==> config.mk <==
export PLATFORM = ihp-sg13g2
export DESIGN_NAME = biquad_scheduler_flat
export DESIGN_NICKNAME = d
export VERILOG_FILES = /design/src/rtl/biquad_pkg.sv /design/src/rtl/biquad_scheduler_if.sv /design/src/rtl/biquad_coef_bank.sv /design/src/rtl/biquad_scheduler.sv /design/src/flat_wrapper.sv
export SDC_FILE = /design/constraint.sdc
export NUM_CORES = 2
export LEC_CHECK = 0
export ABC_AREA = 1
export BUFFER_PORTS_ARGS = -buffer_cell sg13g2_buf_4
export CORE_MARGIN = 22
export CORE_UTILIZATION = 50
export DETAILED_ROUTE_END_ITERATION = 7
export PLACE_DENSITY_LB_ADDON = 0.3
export SYNTH_ARGS = -nofsm -noshare
export SYNTH_HDL_FRONTEND = slang
export SYNTH_SLANG_ARGS = --single-unit
export TNS_END_PERCENT = 30
==> constraint.sdc <==
create_clock -name clk -period 29.8 [get_ports clk]
set_clock_uncertainty 0.05 [all_clocks]
set_input_delay 8.94 -clock clk [delete_from_list [all_inputs] [get_ports clk]]
set_output_delay 8.94 -clock clk [all_outputs]
set_load 0.02 [all_outputs]
==> src/rtl/biquad_pkg.sv <==
`default_nettype none
// ============================================================================
//  Package     : biquad_pkg
//  Description : Shared constants and types for the time-multiplexed biquad
//                scheduler: Q2.14 scaling, coefficient slot indices, FSM
//                state encoding and output saturation limits.
//  Revision    : 1.0  initial release
// ============================================================================
package biquad_pkg;

    // Q2.14 fixed point: 1.0 is represented as 2^14.
    localparam int FRAC_BITS = 14;
    localparam int COEF_ONE  = 16384;

    // Five coefficient slots per band.
    localparam int NUM_COEFS = 5;

    // Output sample limits (16-bit signed samples).
    localparam int SAT_MAX = 32767;
    localparam int SAT_MIN = -32768;

    // Coefficient slot index, matching the write-port encoding.
    typedef enum logic [2:0] {
        B0 = 3'd0,
        B1 = 3'd1,
        B2 = 3'd2,
        A1 = 3'd3,
        A2 = 3'd4
    } coef_idx_e;

    // Scheduler states: one band is LOAD, MAC0..MAC4, WRITE (7 cycles).
    typedef enum logic [3:0] {
        ST_IDLE  = 4'd0,
        ST_LOAD  = 4'd1,
        ST_MAC0  = 4'd2,
        ST_MAC1  = 4'd3,
        ST_MAC2  = 4'd4,
        ST_MAC3  = 4'd5,
        ST_MAC4  = 4'd6,
        ST_WRITE = 4'd7,
        ST_DONE  = 4'd8
    } state_e;

endpackage
`default_nettype wire

==> src/rtl/biquad_scheduler_if.sv <==
`default_nettype none
// ============================================================================
//  Interface   : biquad_scheduler_if
//  Description : Sample, coefficient-programming and status signals of the
//                biquad scheduler.
//                master : sample source / MCU side (drives inputs)
//                slave  : the scheduler itself
//  Signals     : sample_in/sample_valid/band_bypass  - incoming sample
//                coef_wr_* / coef_commit             - shadow bank programming
//                coef_pending                        - commit not yet applied
//                sample_out/out_valid/busy           - result and activity
//                clip_flag/overrun/flag_clear        - sticky status flags
//  Revision    : 1.0  initial release
// ============================================================================
interface biquad_scheduler_if #(
    parameter int NUM_BANDS = 4,
    parameter int DATA_W    = 16,
    parameter int COEF_W    = 16
);
    localparam int BAND_W = (NUM_BANDS > 1) ? $clog2(NUM_BANDS) : 1;

    logic signed [DATA_W-1:0] sample_in;
    logic                     sample_valid;
    logic [NUM_BANDS-1:0]     band_bypass;
    logic                     coef_wr_en;
    logic [BAND_W-1:0]        coef_wr_band;
    logic [2:0]               coef_wr_idx;
    logic signed [COEF_W-1:0] coef_wr_data;
    logic                     coef_commit;
    logic                     coef_pending;
    logic signed [DATA_W-1:0] sample_out;
    logic                     out_valid;
    logic                     busy;
    logic                     clip_flag;
    logic                     overrun;
    logic                     flag_clear;

    modport master (
        output sample_in, sample_valid, band_bypass,
        output coef_wr_en, coef_wr_band, coef_wr_idx, coef_wr_data, coef_commit,
        output flag_clear,
        input  coef_pending, sample_out, out_valid, busy, clip_flag, overrun
    );

    modport slave (
        input  sample_in, sample_valid, band_bypass,
        input  coef_wr_en, coef_wr_band, coef_wr_idx, coef_wr_data, coef_commit,
        input  flag_clear,
        output coef_pending, sample_out, out_valid, busy, clip_flag, overrun
    );

endinterface
`default_nettype wire

==> src/rtl/biquad_coef_bank.sv <==
`default_nettype none
// ============================================================================
//  Module      : biquad_coef_bank
//  Description : Double-buffered coefficient store. Writes land in the
//                shadow bank; a swap copies the whole shadow bank (including
//                a write in the same cycle) into the active bank atomically.
//  Ports       : clk, reset                 - clock, async active-high reset
//                wr_en_i/wr_band_i/wr_idx_i/wr_data_i - shadow write port
//                commit_i                   - request a swap (sets pending)
//                swap_i                     - perform the swap now
//                rd_band_i/rd_idx_i/rd_data_o - active bank read port
//                pending_o                  - commit requested, not applied
//  Revision    : 1.0  initial release
// ============================================================================
module biquad_coef_bank
    import biquad_pkg::*;
#(
    parameter int NUM_BANDS = 4,
    parameter int COEF_W    = 16,
    parameter int BAND_W    = 2
) (
    input  logic                     clk,
    input  logic                     reset,
    input  logic                     wr_en_i,
    input  logic [BAND_W-1:0]        wr_band_i,
    input  logic [2:0]               wr_idx_i,
    input  logic signed [COEF_W-1:0] wr_data_i,
    input  logic                     commit_i,
    input  logic                     swap_i,
    input  logic [BAND_W-1:0]        rd_band_i,
    input  coef_idx_e                rd_idx_i,
    output logic signed [COEF_W-1:0] rd_data_o,
    output logic                     pending_o
);

    localparam logic signed [COEF_W-1:0] ONE_Q = COEF_W'(COEF_ONE);

    logic signed [COEF_W-1:0] shadow_q [NUM_BANDS][NUM_COEFS];
    logic signed [COEF_W-1:0] shadow_d [NUM_BANDS][NUM_COEFS];
    logic signed [COEF_W-1:0] active_q [NUM_BANDS][NUM_COEFS];
    logic                     pending_q;
    logic                     wr_ok_w;

    // Out-of-range slot or band addresses are silently dropped.
    assign wr_ok_w = wr_en_i
                   && (32'(wr_idx_i) < NUM_COEFS)
                   && (32'(wr_band_i) < NUM_BANDS);

    always_comb begin
        shadow_d = shadow_q;
        if (wr_ok_w) begin
            shadow_d[wr_band_i][wr_idx_i] = wr_data_i;
        end
    end

    always_ff @(posedge clk or posedge reset) begin
        if (reset) begin
            for (int b = 0; b < NUM_BANDS; b++) begin
                for (int i = 0; i < NUM_COEFS; i++) begin
                    shadow_q[b][i] <= (i == 0) ? ONE_Q : '0;
                    active_q[b][i] <= (i == 0) ? ONE_Q : '0;
                end
            end
            pending_q <= 1'b0;
        end else begin
            shadow_q <= shadow_d;
            // Swap from shadow_d so a write in the swap cycle is included.
            if (swap_i) begin
                active_q <= shadow_d;
            end
            if (swap_i) begin
                pending_q <= 1'b0;
            end else if (commit_i) begin
                pending_q <= 1'b1;
            end
        end
    end

    assign rd_data_o = active_q[rd_band_i][rd_idx_i];
    assign pending_o = pending_q;

endmodule
`default_nettype wire

==> src/rtl/biquad_scheduler.sv <==
`default_nettype none
// ============================================================================
//  Module      : biquad_scheduler
//  Description : Runs NUM_BANDS cascaded Q2.14 biquads per input sample on a
//                single shared multiplier and accumulator. Each band takes
//                7 cycles (LOAD, 5 MACs, WRITE); coefficients swap from the
//                shadow bank only when a sample is accepted.
//  Ports       : clk    - system clock
//                reset  - asynchronous, active-high reset
//                bus    - biquad_scheduler_if.slave (sample, coefficient
//                         programming and status signals)
//  Revision    : 1.0  initial release
// ============================================================================
module biquad_scheduler
    import biquad_pkg::*;
#(
    parameter int NUM_BANDS = 4,
    parameter int DATA_W    = 16,
    parameter int COEF_W    = 16,
    parameter int ACC_W     = 36
) (
    input  logic               clk,
    input  logic               reset,
    biquad_scheduler_if.slave  bus
);

    localparam int BAND_W = (NUM_BANDS > 1) ? $clog2(NUM_BANDS) : 1;
    localparam int PROD_W = DATA_W + COEF_W;
    localparam logic signed [ACC_W-1:0] SAT_HI = ACC_W'(SAT_MAX);
    localparam logic signed [ACC_W-1:0] SAT_LO = ACC_W'(SAT_MIN);
    localparam logic [BAND_W-1:0]       LAST_BAND = BAND_W'(NUM_BANDS - 1);

    state_e                   state_q;
    logic [BAND_W-1:0]        band_q;
    logic [NUM_BANDS-1:0]     bypass_q;
    logic signed [DATA_W-1:0] xcur_q;
    logic signed [ACC_W-1:0]  acc_q;
    logic signed [DATA_W-1:0] hx1_q, hx2_q, hy1_q, hy2_q;
    logic signed [DATA_W-1:0] x1_q [NUM_BANDS];
    logic signed [DATA_W-1:0] x2_q [NUM_BANDS];
    logic signed [DATA_W-1:0] y1_q [NUM_BANDS];
    logic signed [DATA_W-1:0] y2_q [NUM_BANDS];
    logic signed [DATA_W-1:0] sample_out_q;
    logic                     out_valid_q;
    logic                     busy_q;
    logic                     clip_q;
    logic                     overrun_q;

    logic                     accept_w;
    logic                     swap_w;
    logic                     pending_w;
    coef_idx_e                rd_idx_w;
    logic signed [COEF_W-1:0] coef_w;
    logic signed [DATA_W-1:0] mul_b_w;
    logic signed [PROD_W-1:0] prod_w;
    logic signed [ACC_W-1:0]  prod_ext_w;
    logic signed [ACC_W-1:0]  acc_next_w;
    logic signed [ACC_W-1:0]  acc_shift_w;
    logic signed [DATA_W-1:0] y_sat_w;
    logic                     sat_w;
    logic                     band_bypass_w;
    logic signed [DATA_W-1:0] band_y_w;
    logic                     clip_set_w;
    logic                     ovr_set_w;

    assign accept_w = (state_q == ST_IDLE) && bus.sample_valid;
    // A commit raised in the acceptance cycle itself still takes effect.
    assign swap_w   = accept_w && (pending_w || bus.coef_commit);

    biquad_coef_bank #(
        .NUM_BANDS (NUM_BANDS),
        .COEF_W    (COEF_W),
        .BAND_W    (BAND_W)
    ) u_coef_bank (
        .clk       (clk),
        .reset     (reset),
        .wr_en_i   (bus.coef_wr_en),
        .wr_band_i (bus.coef_wr_band),
        .wr_idx_i  (bus.coef_wr_idx),
        .wr_data_i (bus.coef_wr_data),
        .commit_i  (bus.coef_commit),
        .swap_i    (swap_w),
        .rd_band_i (band_q),
        .rd_idx_i  (rd_idx_w),
        .rd_data_o (coef_w),
        .pending_o (pending_w)
    );

    // Operand selection for the shared multiplier, one term per MAC state.
    always_comb begin
        rd_idx_w = B0;
        mul_b_w  = xcur_q;
        case (state_q)
            ST_MAC1: begin rd_idx_w = B1; mul_b_w = hx1_q; end
            ST_MAC2: begin rd_idx_w = B2; mul_b_w = hx2_q; end
            ST_MAC3: begin rd_idx_w = A1; mul_b_w = hy1_q; end
            ST_MAC4: begin rd_idx_w = A2; mul_b_w = hy2_q; end
            default: begin rd_idx_w = B0; mul_b_w = xcur_q; end
        endcase
    end

    assign prod_w     = PROD_W'(coef_w) * PROD_W'(mul_b_w);
    assign prod_ext_w = ACC_W'(prod_w);
    // Feedback terms enter with a negative sign.
    assign acc_next_w = ((state_q == ST_MAC3) || (state_q == ST_MAC4))
                      ? (acc_q - prod_ext_w) : (acc_q + prod_ext_w);

    assign acc_shift_w = acc_q >>> FRAC_BITS;

    always_comb begin
        y_sat_w = acc_shift_w[DATA_W-1:0];
        sat_w   = 1'b0;
        if (acc_shift_w > SAT_HI) begin
            y_sat_w = DATA_W'(SAT_MAX);
            sat_w   = 1'b1;
        end else if (acc_shift_w < SAT_LO) begin
            y_sat_w = DATA_W'(SAT_MIN);
            sat_w   = 1'b1;
        end
    end

    assign band_bypass_w = bypass_q[band_q];
    assign band_y_w      = band_bypass_w ? xcur_q : y_sat_w;
    assign clip_set_w    = (state_q == ST_WRITE) && !band_bypass_w && sat_w;
    assign ovr_set_w     = bus.sample_valid && (state_q != ST_IDLE);

    always_ff @(posedge clk or posedge reset) begin
        if (reset) begin
            state_q      <= ST_IDLE;
            band_q       <= '0;
            bypass_q     <= '0;
            xcur_q       <= '0;
            acc_q        <= '0;
            hx1_q        <= '0;
            hx2_q        <= '0;
            hy1_q        <= '0;
            hy2_q        <= '0;
            for (int b = 0; b < NUM_BANDS; b++) begin
                x1_q[b] <= '0;
                x2_q[b] <= '0;
                y1_q[b] <= '0;
                y2_q[b] <= '0;
            end
            sample_out_q <= '0;
            out_valid_q  <= 1'b0;
            busy_q       <= 1'b0;
            clip_q       <= 1'b0;
            overrun_q    <= 1'b0;
        end else begin
            // A new event wins over a simultaneous clear.
            clip_q    <= clip_set_w || (clip_q && !bus.flag_clear);
            overrun_q <= ovr_set_w  || (overrun_q && !bus.flag_clear);

            case (state_q)
                ST_IDLE: begin
                    if (accept_w) begin
                        xcur_q   <= bus.sample_in;
                        bypass_q <= bus.band_bypass;
                        band_q   <= '0;
                        busy_q   <= 1'b1;
                        state_q  <= ST_LOAD;
                    end
                end
                ST_LOAD: begin
                    acc_q   <= '0;
                    hx1_q   <= x1_q[band_q];
                    hx2_q   <= x2_q[band_q];
                    hy1_q   <= y1_q[band_q];
                    hy2_q   <= y2_q[band_q];
                    state_q <= ST_MAC0;
                end
                ST_MAC0: begin acc_q <= acc_next_w; state_q <= ST_MAC1;  end
                ST_MAC1: begin acc_q <= acc_next_w; state_q <= ST_MAC2;  end
                ST_MAC2: begin acc_q <= acc_next_w; state_q <= ST_MAC3;  end
                ST_MAC3: begin acc_q <= acc_next_w; state_q <= ST_MAC4;  end
                ST_MAC4: begin acc_q <= acc_next_w; state_q <= ST_WRITE; end
                ST_WRITE: begin
                    if (band_bypass_w) begin
                        x1_q[band_q] <= '0;
                        x2_q[band_q] <= '0;
                        y1_q[band_q] <= '0;
                        y2_q[band_q] <= '0;
                    end else begin
                        x2_q[band_q] <= hx1_q;
                        x1_q[band_q] <= xcur_q;
                        y2_q[band_q] <= hy1_q;
                        y1_q[band_q] <= y_sat_w;
                    end
                    // This band's output feeds the next band.
                    xcur_q <= band_y_w;
                    if (band_q == LAST_BAND) begin
                        sample_out_q <= band_y_w;
                        out_valid_q  <= 1'b1;
                        state_q      <= ST_DONE;
                    end else begin
                        band_q  <= band_q + BAND_W'(1);
                        state_q <= ST_LOAD;
                    end
                end
                ST_DONE: begin
                    out_valid_q <= 1'b0;
                    busy_q      <= 1'b0;
                    state_q     <= ST_IDLE;
                end
                default: state_q <= ST_IDLE;
            endcase
        end
    end

    assign bus.coef_pending = pending_w;
    assign bus.sample_out   = sample_out_q;
    assign bus.out_valid    = out_valid_q;
    assign bus.busy         = busy_q;
    assign bus.clip_flag    = clip_q;
    assign bus.overrun      = overrun_q;

endmodule
`default_nettype wire

==> src/flat_wrapper.sv <==
// flat-port wrapper written by rule: the top's interface ports become plain ports
module biquad_scheduler_flat import biquad_pkg::*;
#(
    parameter int NUM_BANDS = 4,
    parameter int DATA_W    = 16,
    parameter int COEF_W    = 16,
    parameter int ACC_W     = 36
)
  (clk, reset, bus_sample_in, bus_sample_valid, bus_band_bypass, bus_coef_wr_en, bus_coef_wr_band, bus_coef_wr_idx, bus_coef_wr_data, bus_coef_commit, bus_flag_clear, bus_coef_pending, bus_sample_out, bus_out_valid, bus_busy, bus_clip_flag, bus_overrun);
  biquad_scheduler_if #(.NUM_BANDS(NUM_BANDS), .DATA_W(DATA_W), .COEF_W(COEF_W)) bus_i ();
  input  logic clk;
  input  logic reset;
  input wire logic [$bits(bus_i.sample_in)-1:0] bus_sample_in;
  input wire logic [$bits(bus_i.sample_valid)-1:0] bus_sample_valid;
  input wire logic [$bits(bus_i.band_bypass)-1:0] bus_band_bypass;
  input wire logic [$bits(bus_i.coef_wr_en)-1:0] bus_coef_wr_en;
  input wire logic [$bits(bus_i.coef_wr_band)-1:0] bus_coef_wr_band;
  input wire logic [$bits(bus_i.coef_wr_idx)-1:0] bus_coef_wr_idx;
  input wire logic [$bits(bus_i.coef_wr_data)-1:0] bus_coef_wr_data;
  input wire logic [$bits(bus_i.coef_commit)-1:0] bus_coef_commit;
  input wire logic [$bits(bus_i.flag_clear)-1:0] bus_flag_clear;
  output wire logic [$bits(bus_i.coef_pending)-1:0] bus_coef_pending;
  output wire logic [$bits(bus_i.sample_out)-1:0] bus_sample_out;
  output wire logic [$bits(bus_i.out_valid)-1:0] bus_out_valid;
  output wire logic [$bits(bus_i.busy)-1:0] bus_busy;
  output wire logic [$bits(bus_i.clip_flag)-1:0] bus_clip_flag;
  output wire logic [$bits(bus_i.overrun)-1:0] bus_overrun;
  assign bus_i.sample_in = bus_sample_in;
  assign bus_i.sample_valid = bus_sample_valid;
  assign bus_i.band_bypass = bus_band_bypass;
  assign bus_i.coef_wr_en = bus_coef_wr_en;
  assign bus_i.coef_wr_band = bus_coef_wr_band;
  assign bus_i.coef_wr_idx = bus_coef_wr_idx;
  assign bus_i.coef_wr_data = bus_coef_wr_data;
  assign bus_i.coef_commit = bus_coef_commit;
  assign bus_i.flag_clear = bus_flag_clear;
  assign bus_coef_pending = bus_i.coef_pending;
  assign bus_sample_out = bus_i.sample_out;
  assign bus_out_valid = bus_i.out_valid;
  assign bus_busy = bus_i.busy;
  assign bus_clip_flag = bus_i.clip_flag;
  assign bus_overrun = bus_i.overrun;
  biquad_scheduler #(.NUM_BANDS(NUM_BANDS), .DATA_W(DATA_W), .COEF_W(COEF_W), .ACC_W(ACC_W)) u_core (.clk(clk), .reset(reset), .bus(bus_i));
endmodule
* Word level (Yosys, flattened, before mapping)
Cells that the tools add are included.
** Cells by class
- Reduce and logical (&&, ||, !) cells :: 31
- Add/subtract/negate cells :: 3
- Equality and inequality tests :: 12
- $lt $le $gt $ge :: 11
- Bitwise logic cells :: 9
- Multiplexer cells :: 59
- $mul :: 1
** Operators by type and width (number)
- $bwmux 320 :: 1
- $mux 320 :: 1
- $and 64x64->64 :: 4
- $bwmux 64 :: 4
- $mux 16 :: 16
- $mux 64 :: 4
- $mux 80 :: 3
- $bmux 80 s2 :: 1
- $demux 80 s2 :: 1
- $bmux 16 s2 :: 4
- $pmux 36 s2 :: 1
- $not 64->64 :: 1
- $pmux 16 s4 :: 1
- $bmux 16 s3 :: 1
- $demux 16 s3 :: 1
- $add 36x32->36 :: 1
- $mux 36 :: 1
- $sub 36x32->36 :: 1
- $demux 16 s2 :: 1
- $mul 16x16->32 :: 1
- $pmux 16 s2 :: 1
- $pmux 4 s8 :: 1
- $gt 22x16->1 const B :: 1
- $lt 22x16->1 const B :: 1
- other kinds (32) :: 73
** Word-level totals
- Bits of input ports :: 47
- Register bits after elaboration :: 1043
- Output and inout bits :: 21
- Logic and storage cells :: 197

* Longest topological paths before layout
- Depth after elaboration :: 11
- Gate-level depth with buffers :: 79
- Mapped depth without buffers :: 73

* Hierarchy
A second synthesis with hierarchy kept.
** Unflattened totals
- Cells, all modules :: 7428
- Area, all modules :: 111629.7 um^2
** Modules (own cells, without submodules)
- biquad_scheduler :: cells an instance 4475, times used 1, sequential area each 19693.5 um^2, area each 57718.4 um^2
- biquad_coef_bank :: cells an instance 2953, times used 1, sequential area each 31401.8 um^2, area each 53911.3 um^2

* Worst setup path after synthesis
OpenSTA, ideal clock, no wires.
- Path kind :: input to register
- Start point :: in bus_sample_valid
- End point :: reg u_core.u_coef_bank.active_q[100] (netlist name)
- Setup time :: 0.122 ns
- Arrival time :: 9.887 ns
- Path buffers :: 4
- Slack :: 19.741 ns
- Cell stages on the path :: 8
- Required time :: 29.628 ns
- Cell sequence :: nor2b_1 > buf_1 > inv_1 > a21oi_1 > buf_1 > buf_1 > buf_1 > mux2_1
** On the way
- Word-level cells in the longest chain between the ends :: 2
** Ends and longest elaborated chain
- start: declaration :: RTL line flat_wrapper.sv:14 : input wire logic [$bits(bus_i.sample_valid)-1:0] bus_sample_valid;
- $logic_and 1x1->1 :: RTL line biquad_scheduler.sv:66 : assign accept_w = (state_q == ST_IDLE) && bus.sample_valid;
- $logic_and 1x1->1 :: RTL line biquad_scheduler.sv:68 : assign swap_w = accept_w && (pending_w || bus.coef_commit);
- end signal: indexed assignment :: RTL line biquad_coef_bank.sv:61 : active_q[b][i] <= (i == 0) ? ONE_Q : '0;
- end signal: assignment :: RTL line biquad_coef_bank.sv:69 : active_q <= shadow_d;
- end: declaration :: RTL line biquad_coef_bank.sv:40 : logic signed [COEF_W-1:0] active_q [NUM_BANDS][NUM_COEFS];
No other way between the ends.
A chain may end at the register's enable or synchronous reset.

==> results.sh <==
export IMPL_firstDrtPassIters=5
export IMPL_drc=0
export IMPL_synth_top_cell_by_area="dfrbpq_1"
export IMPL_ys_top_cells_by_area="dfrbpq_1, nand2_1, mux2_1"
export IMPL_ff2ff_setup_slack_ns=21.96
export IMPL_grt_antenna_before_repair=0
export IMPL_antenna_left=0
export IMPL_avgSynthCellArea_um2=15.6
export IMPL_final_max_slew_viol_count=0
export IMPL_synth_ff_type="dfrbpq_1"
export IMPL_crit_path_start_kind="input pin"
export IMPL_rsz0062_at_grt="no"
export IMPL_criticalPathCategory="in -> async"
export IMPL_initial_core_util=0.504
export IMPL_grt_pass1_wl_mm=338
export IMPL_dieArea_um2=263000
export IMPL_fill_cells=11817
export IMPL_wl_per_cell_um=29.4
export IMPL_grt_max_degree=17
export IMPL_synth_area_um2=110000
export IMPL_nWellTaps=0
export IMPL_setup_viol=0
export IMPL_routed_top_layer="Metal5"
export IMPL_startpoint="reset"
export IMPL_synth_seq_area_share=0.466
export IMPL_synth_nets=7094
export IMPL_yosys_warnings=1
export IMPL_drive_above_1_share=0.0759
export IMPL_slew_headroom=0.595
export IMPL_root_buffer="buf_16"
export IMPL_dp_final_hpwl_mm=172
export IMPL_r2r_cells=56
export IMPL_worstSetupEndpoint="u_core.u_coef_bank.active_q[90]$_DFFE_PP0P_"
export IMPL_syn_inst=7047
export IMPL_wl_mm=220
export IMPL_dieWidth_um=512
export IMPL_cts_path_max_buffers=4
export IMPL_synth_top_area_frac=0.466
export IMPL_crit_fanout=8
export IMPL_grtUsageTotal=0.106
export IMPL_core_um2=218000
export IMPL_wirelength_metal2_mm=112
export IMPL_io_buffers=67
export IMPL_rows=123
export IMPL_hold_buffers=0
export IMPL_cts_setup_buffers=0
export IMPL_grt_pass1_vias=48431
export IMPL_dieHeight_um=512
export IMPL_cts_reportedPaths_clkPinSlew_ns=0.02
export IMPL_post_cts_resized=0
export IMPL_end_kind="asynchronous set/reset pin"
export IMPL_hold_viol=0
export IMPL_wl_metal3_mm=100
export IMPL_status="finished, violations left"
export IMPL_fmax_mhz=86.5
export IMPL_htree_levels=5
export IMPL_drv_fanout=1
export IMPL_period_minus_slack_ns=11.56
export IMPL_period_share=0.388
export IMPL_grt_overflow_total=0
export IMPL_worstPathRequired_ns=29.98
export IMPL_worst_slew_pin_transition_ns=1.02
export IMPL_wl_metal4_mm=8.13
export IMPL_setup_tns_ns=0
export IMPL_numCtsBuffers=180
export IMPL_diodes=0
export IMPL_synth_most_common_cell="nand2_1"
export IMPL_synth_cells_most_frequent="nand2_1, dfrbpq_1, nor2_1, o21ai_1, inv_1"
export IMPL_cts_sinks=1043
export IMPL_violations="fanout limit"
export IMPL_hp_class="reg -> reg"
export IMPL_drt_iter0_drc=2506
export IMPL_gp_congestion=0.481
export IMPL_post_synth_num_cell_types=40
export IMPL_area_growth_pct=6.91
export IMPL_num_nets_final=7528
export IMPL_cap_violations=0
export IMPL_arrival_ns=11.73
export IMPL_worstReg2RegEnd="u_core.acc_q[35]$_DFFE_PP0P_"
export IMPL_ys_ff_latch=1043
export IMPL_cts_tree="built"
export IMPL_num_vias=48268
export IMPL_clk_latency_ns=0.41
export IMPL_vias_per_cell=6.45
export IMPL_io_pins=68
export IMPL_r2r_start="u_core.band_q[1]$_DFFE_PP0P_"
==> per-stage QoR <==
stage / hold WS, ns / util / setup WS (ns) / cell area (um^2) / instances
finish: 0.238 / 0.539 / 18.24 / 117000 / 7484
global route: 0.248 / 0.539 / 18.03 / 117000 / 7484
CTS: 0.239 / 0.539 / 18.25 / 117000 / 7484
detailed placement: 0.232 / 0.501 / 17.77 / 109000 / 7299
global placement: 0.227 / 0.501 / 17.87 / 109000 / 7299
floorplan: 0.216 / - / 3.14 / 110000 / 7047
==> worst min-delay path by stage <==
stage	start	end	slack [ns]	cells past startpoint
after global placement	u_core.x2_q[17]$_DFFE_PP0P_	u_core.x2_q[17]$_DFFE_PP0P_	0.23	2
after CTS	u_core.x1_q[18]$_DFFE_PP0P_	u_core.x1_q[18]$_DFFE_PP0P_	0.24	2
after floorplan	u_core.x1_q[18]$_DFFE_PP0P_	u_core.x1_q[18]$_DFFE_PP0P_	0.22	2
final	u_core.x1_q[17]$_DFFE_PP0P_	u_core.x1_q[17]$_DFFE_PP0P_	0.24	2
after global routing	u_core.x1_q[17]$_DFFE_PP0P_	u_core.x1_q[17]$_DFFE_PP0P_	0.25	2
after detailed placement	u_core.x1_q[18]$_DFFE_PP0P_	u_core.x1_q[18]$_DFFE_PP0P_	0.23	2
==> cell families after synthesis <==
family          synth area share
mux                       0.0480
compound gates             0.121
xor+xnor                  0.0635
simple gates               0.212
flops                      0.466
buf+inv                   0.0898
==> layout by cell type (no fill, tap or decap), types with 65 or more instances in the layout <==
| cell | count |
|---|---|
| dfrbpq_1 | 1043 |
| and2_1 | 65 |
| nand2_1 | 1292 |
| buf_1 | 644 |
| o21ai_1 | 571 |
| xor2_1 | 229 |
| a221oi_1 | 77 |
| mux2_1 | 290 |
| a22oi_1 | 165 |
| nand3_1 | 392 |
| nand2b_1 | 99 |
| a21oi_1 | 423 |
| xnor2_1 | 251 |
| nand2_2 | 173 |
| a21o_1 | 82 |
| buf_16 | 183 |
| buf_4 | 67 |
| nor2_1 | 582 |
| inv_1 | 504 |
| nor2b_1 | 137 |
==> per-layer routing <==
| layer | GRT usage | vias up |
|---|---|---|
| Metal1 | - | 24681 |
| Metal2 | 0.254 | 22405 |
| Metal3 | 0.177 | 1162 |
| Metal4 | 0.00109 | 20 |
| Metal5 | 0 | - |
==> cell type report <==
type                            instances  area [um^2]  share of cell area
Sequential cell                      1043        51100               0.436
Multi-Input combinational cell       4978        48800               0.416
Clock buffer                          183         8300              0.0708
Timing Repair Buffer                  711         5650              0.0481
Inverter                              567         3470              0.0296
Clock inverter                          2         16.3            0.000139
==> worst max-delay path, cell delays in order <==
cell	delay (ns)
buf_4	0.06
inv_1	0.11
buf_1	0.20
buf_1	0.23
buf_1	0.23
buf_1	0.22
buf_1	0.24
buf_1	0.22
buf_1	0.21
buf_1	0.21
buf_1	0.21
buf_1	0.21
buf_1	0.21
buf_1	0.23
==> registers in the layout, summed over array words and instances (netlist names), 2 cells and up <==
signal	count
u_core.hy1_q	16
u_core.u_coef_bank.active_q	320
u_core.x2_q	64
u_core.band_q	2
u_core.bypass_q	4
u_core.xcur_q	16
u_core.hy2_q	16
u_core.u_coef_bank.shadow_q	320
u_core.state_q	4
u_core.y1_q	64
u_core.hx1_q	16
u_core.bus.sample_out	16
u_core.y2_q	64
u_core.x1_q	64
u_core.hx2_q	16
u_core.acc_q	36
Power is not shown: default switching activity piles up to over one toggle a cycle in this logic, so the estimate is an artifact.
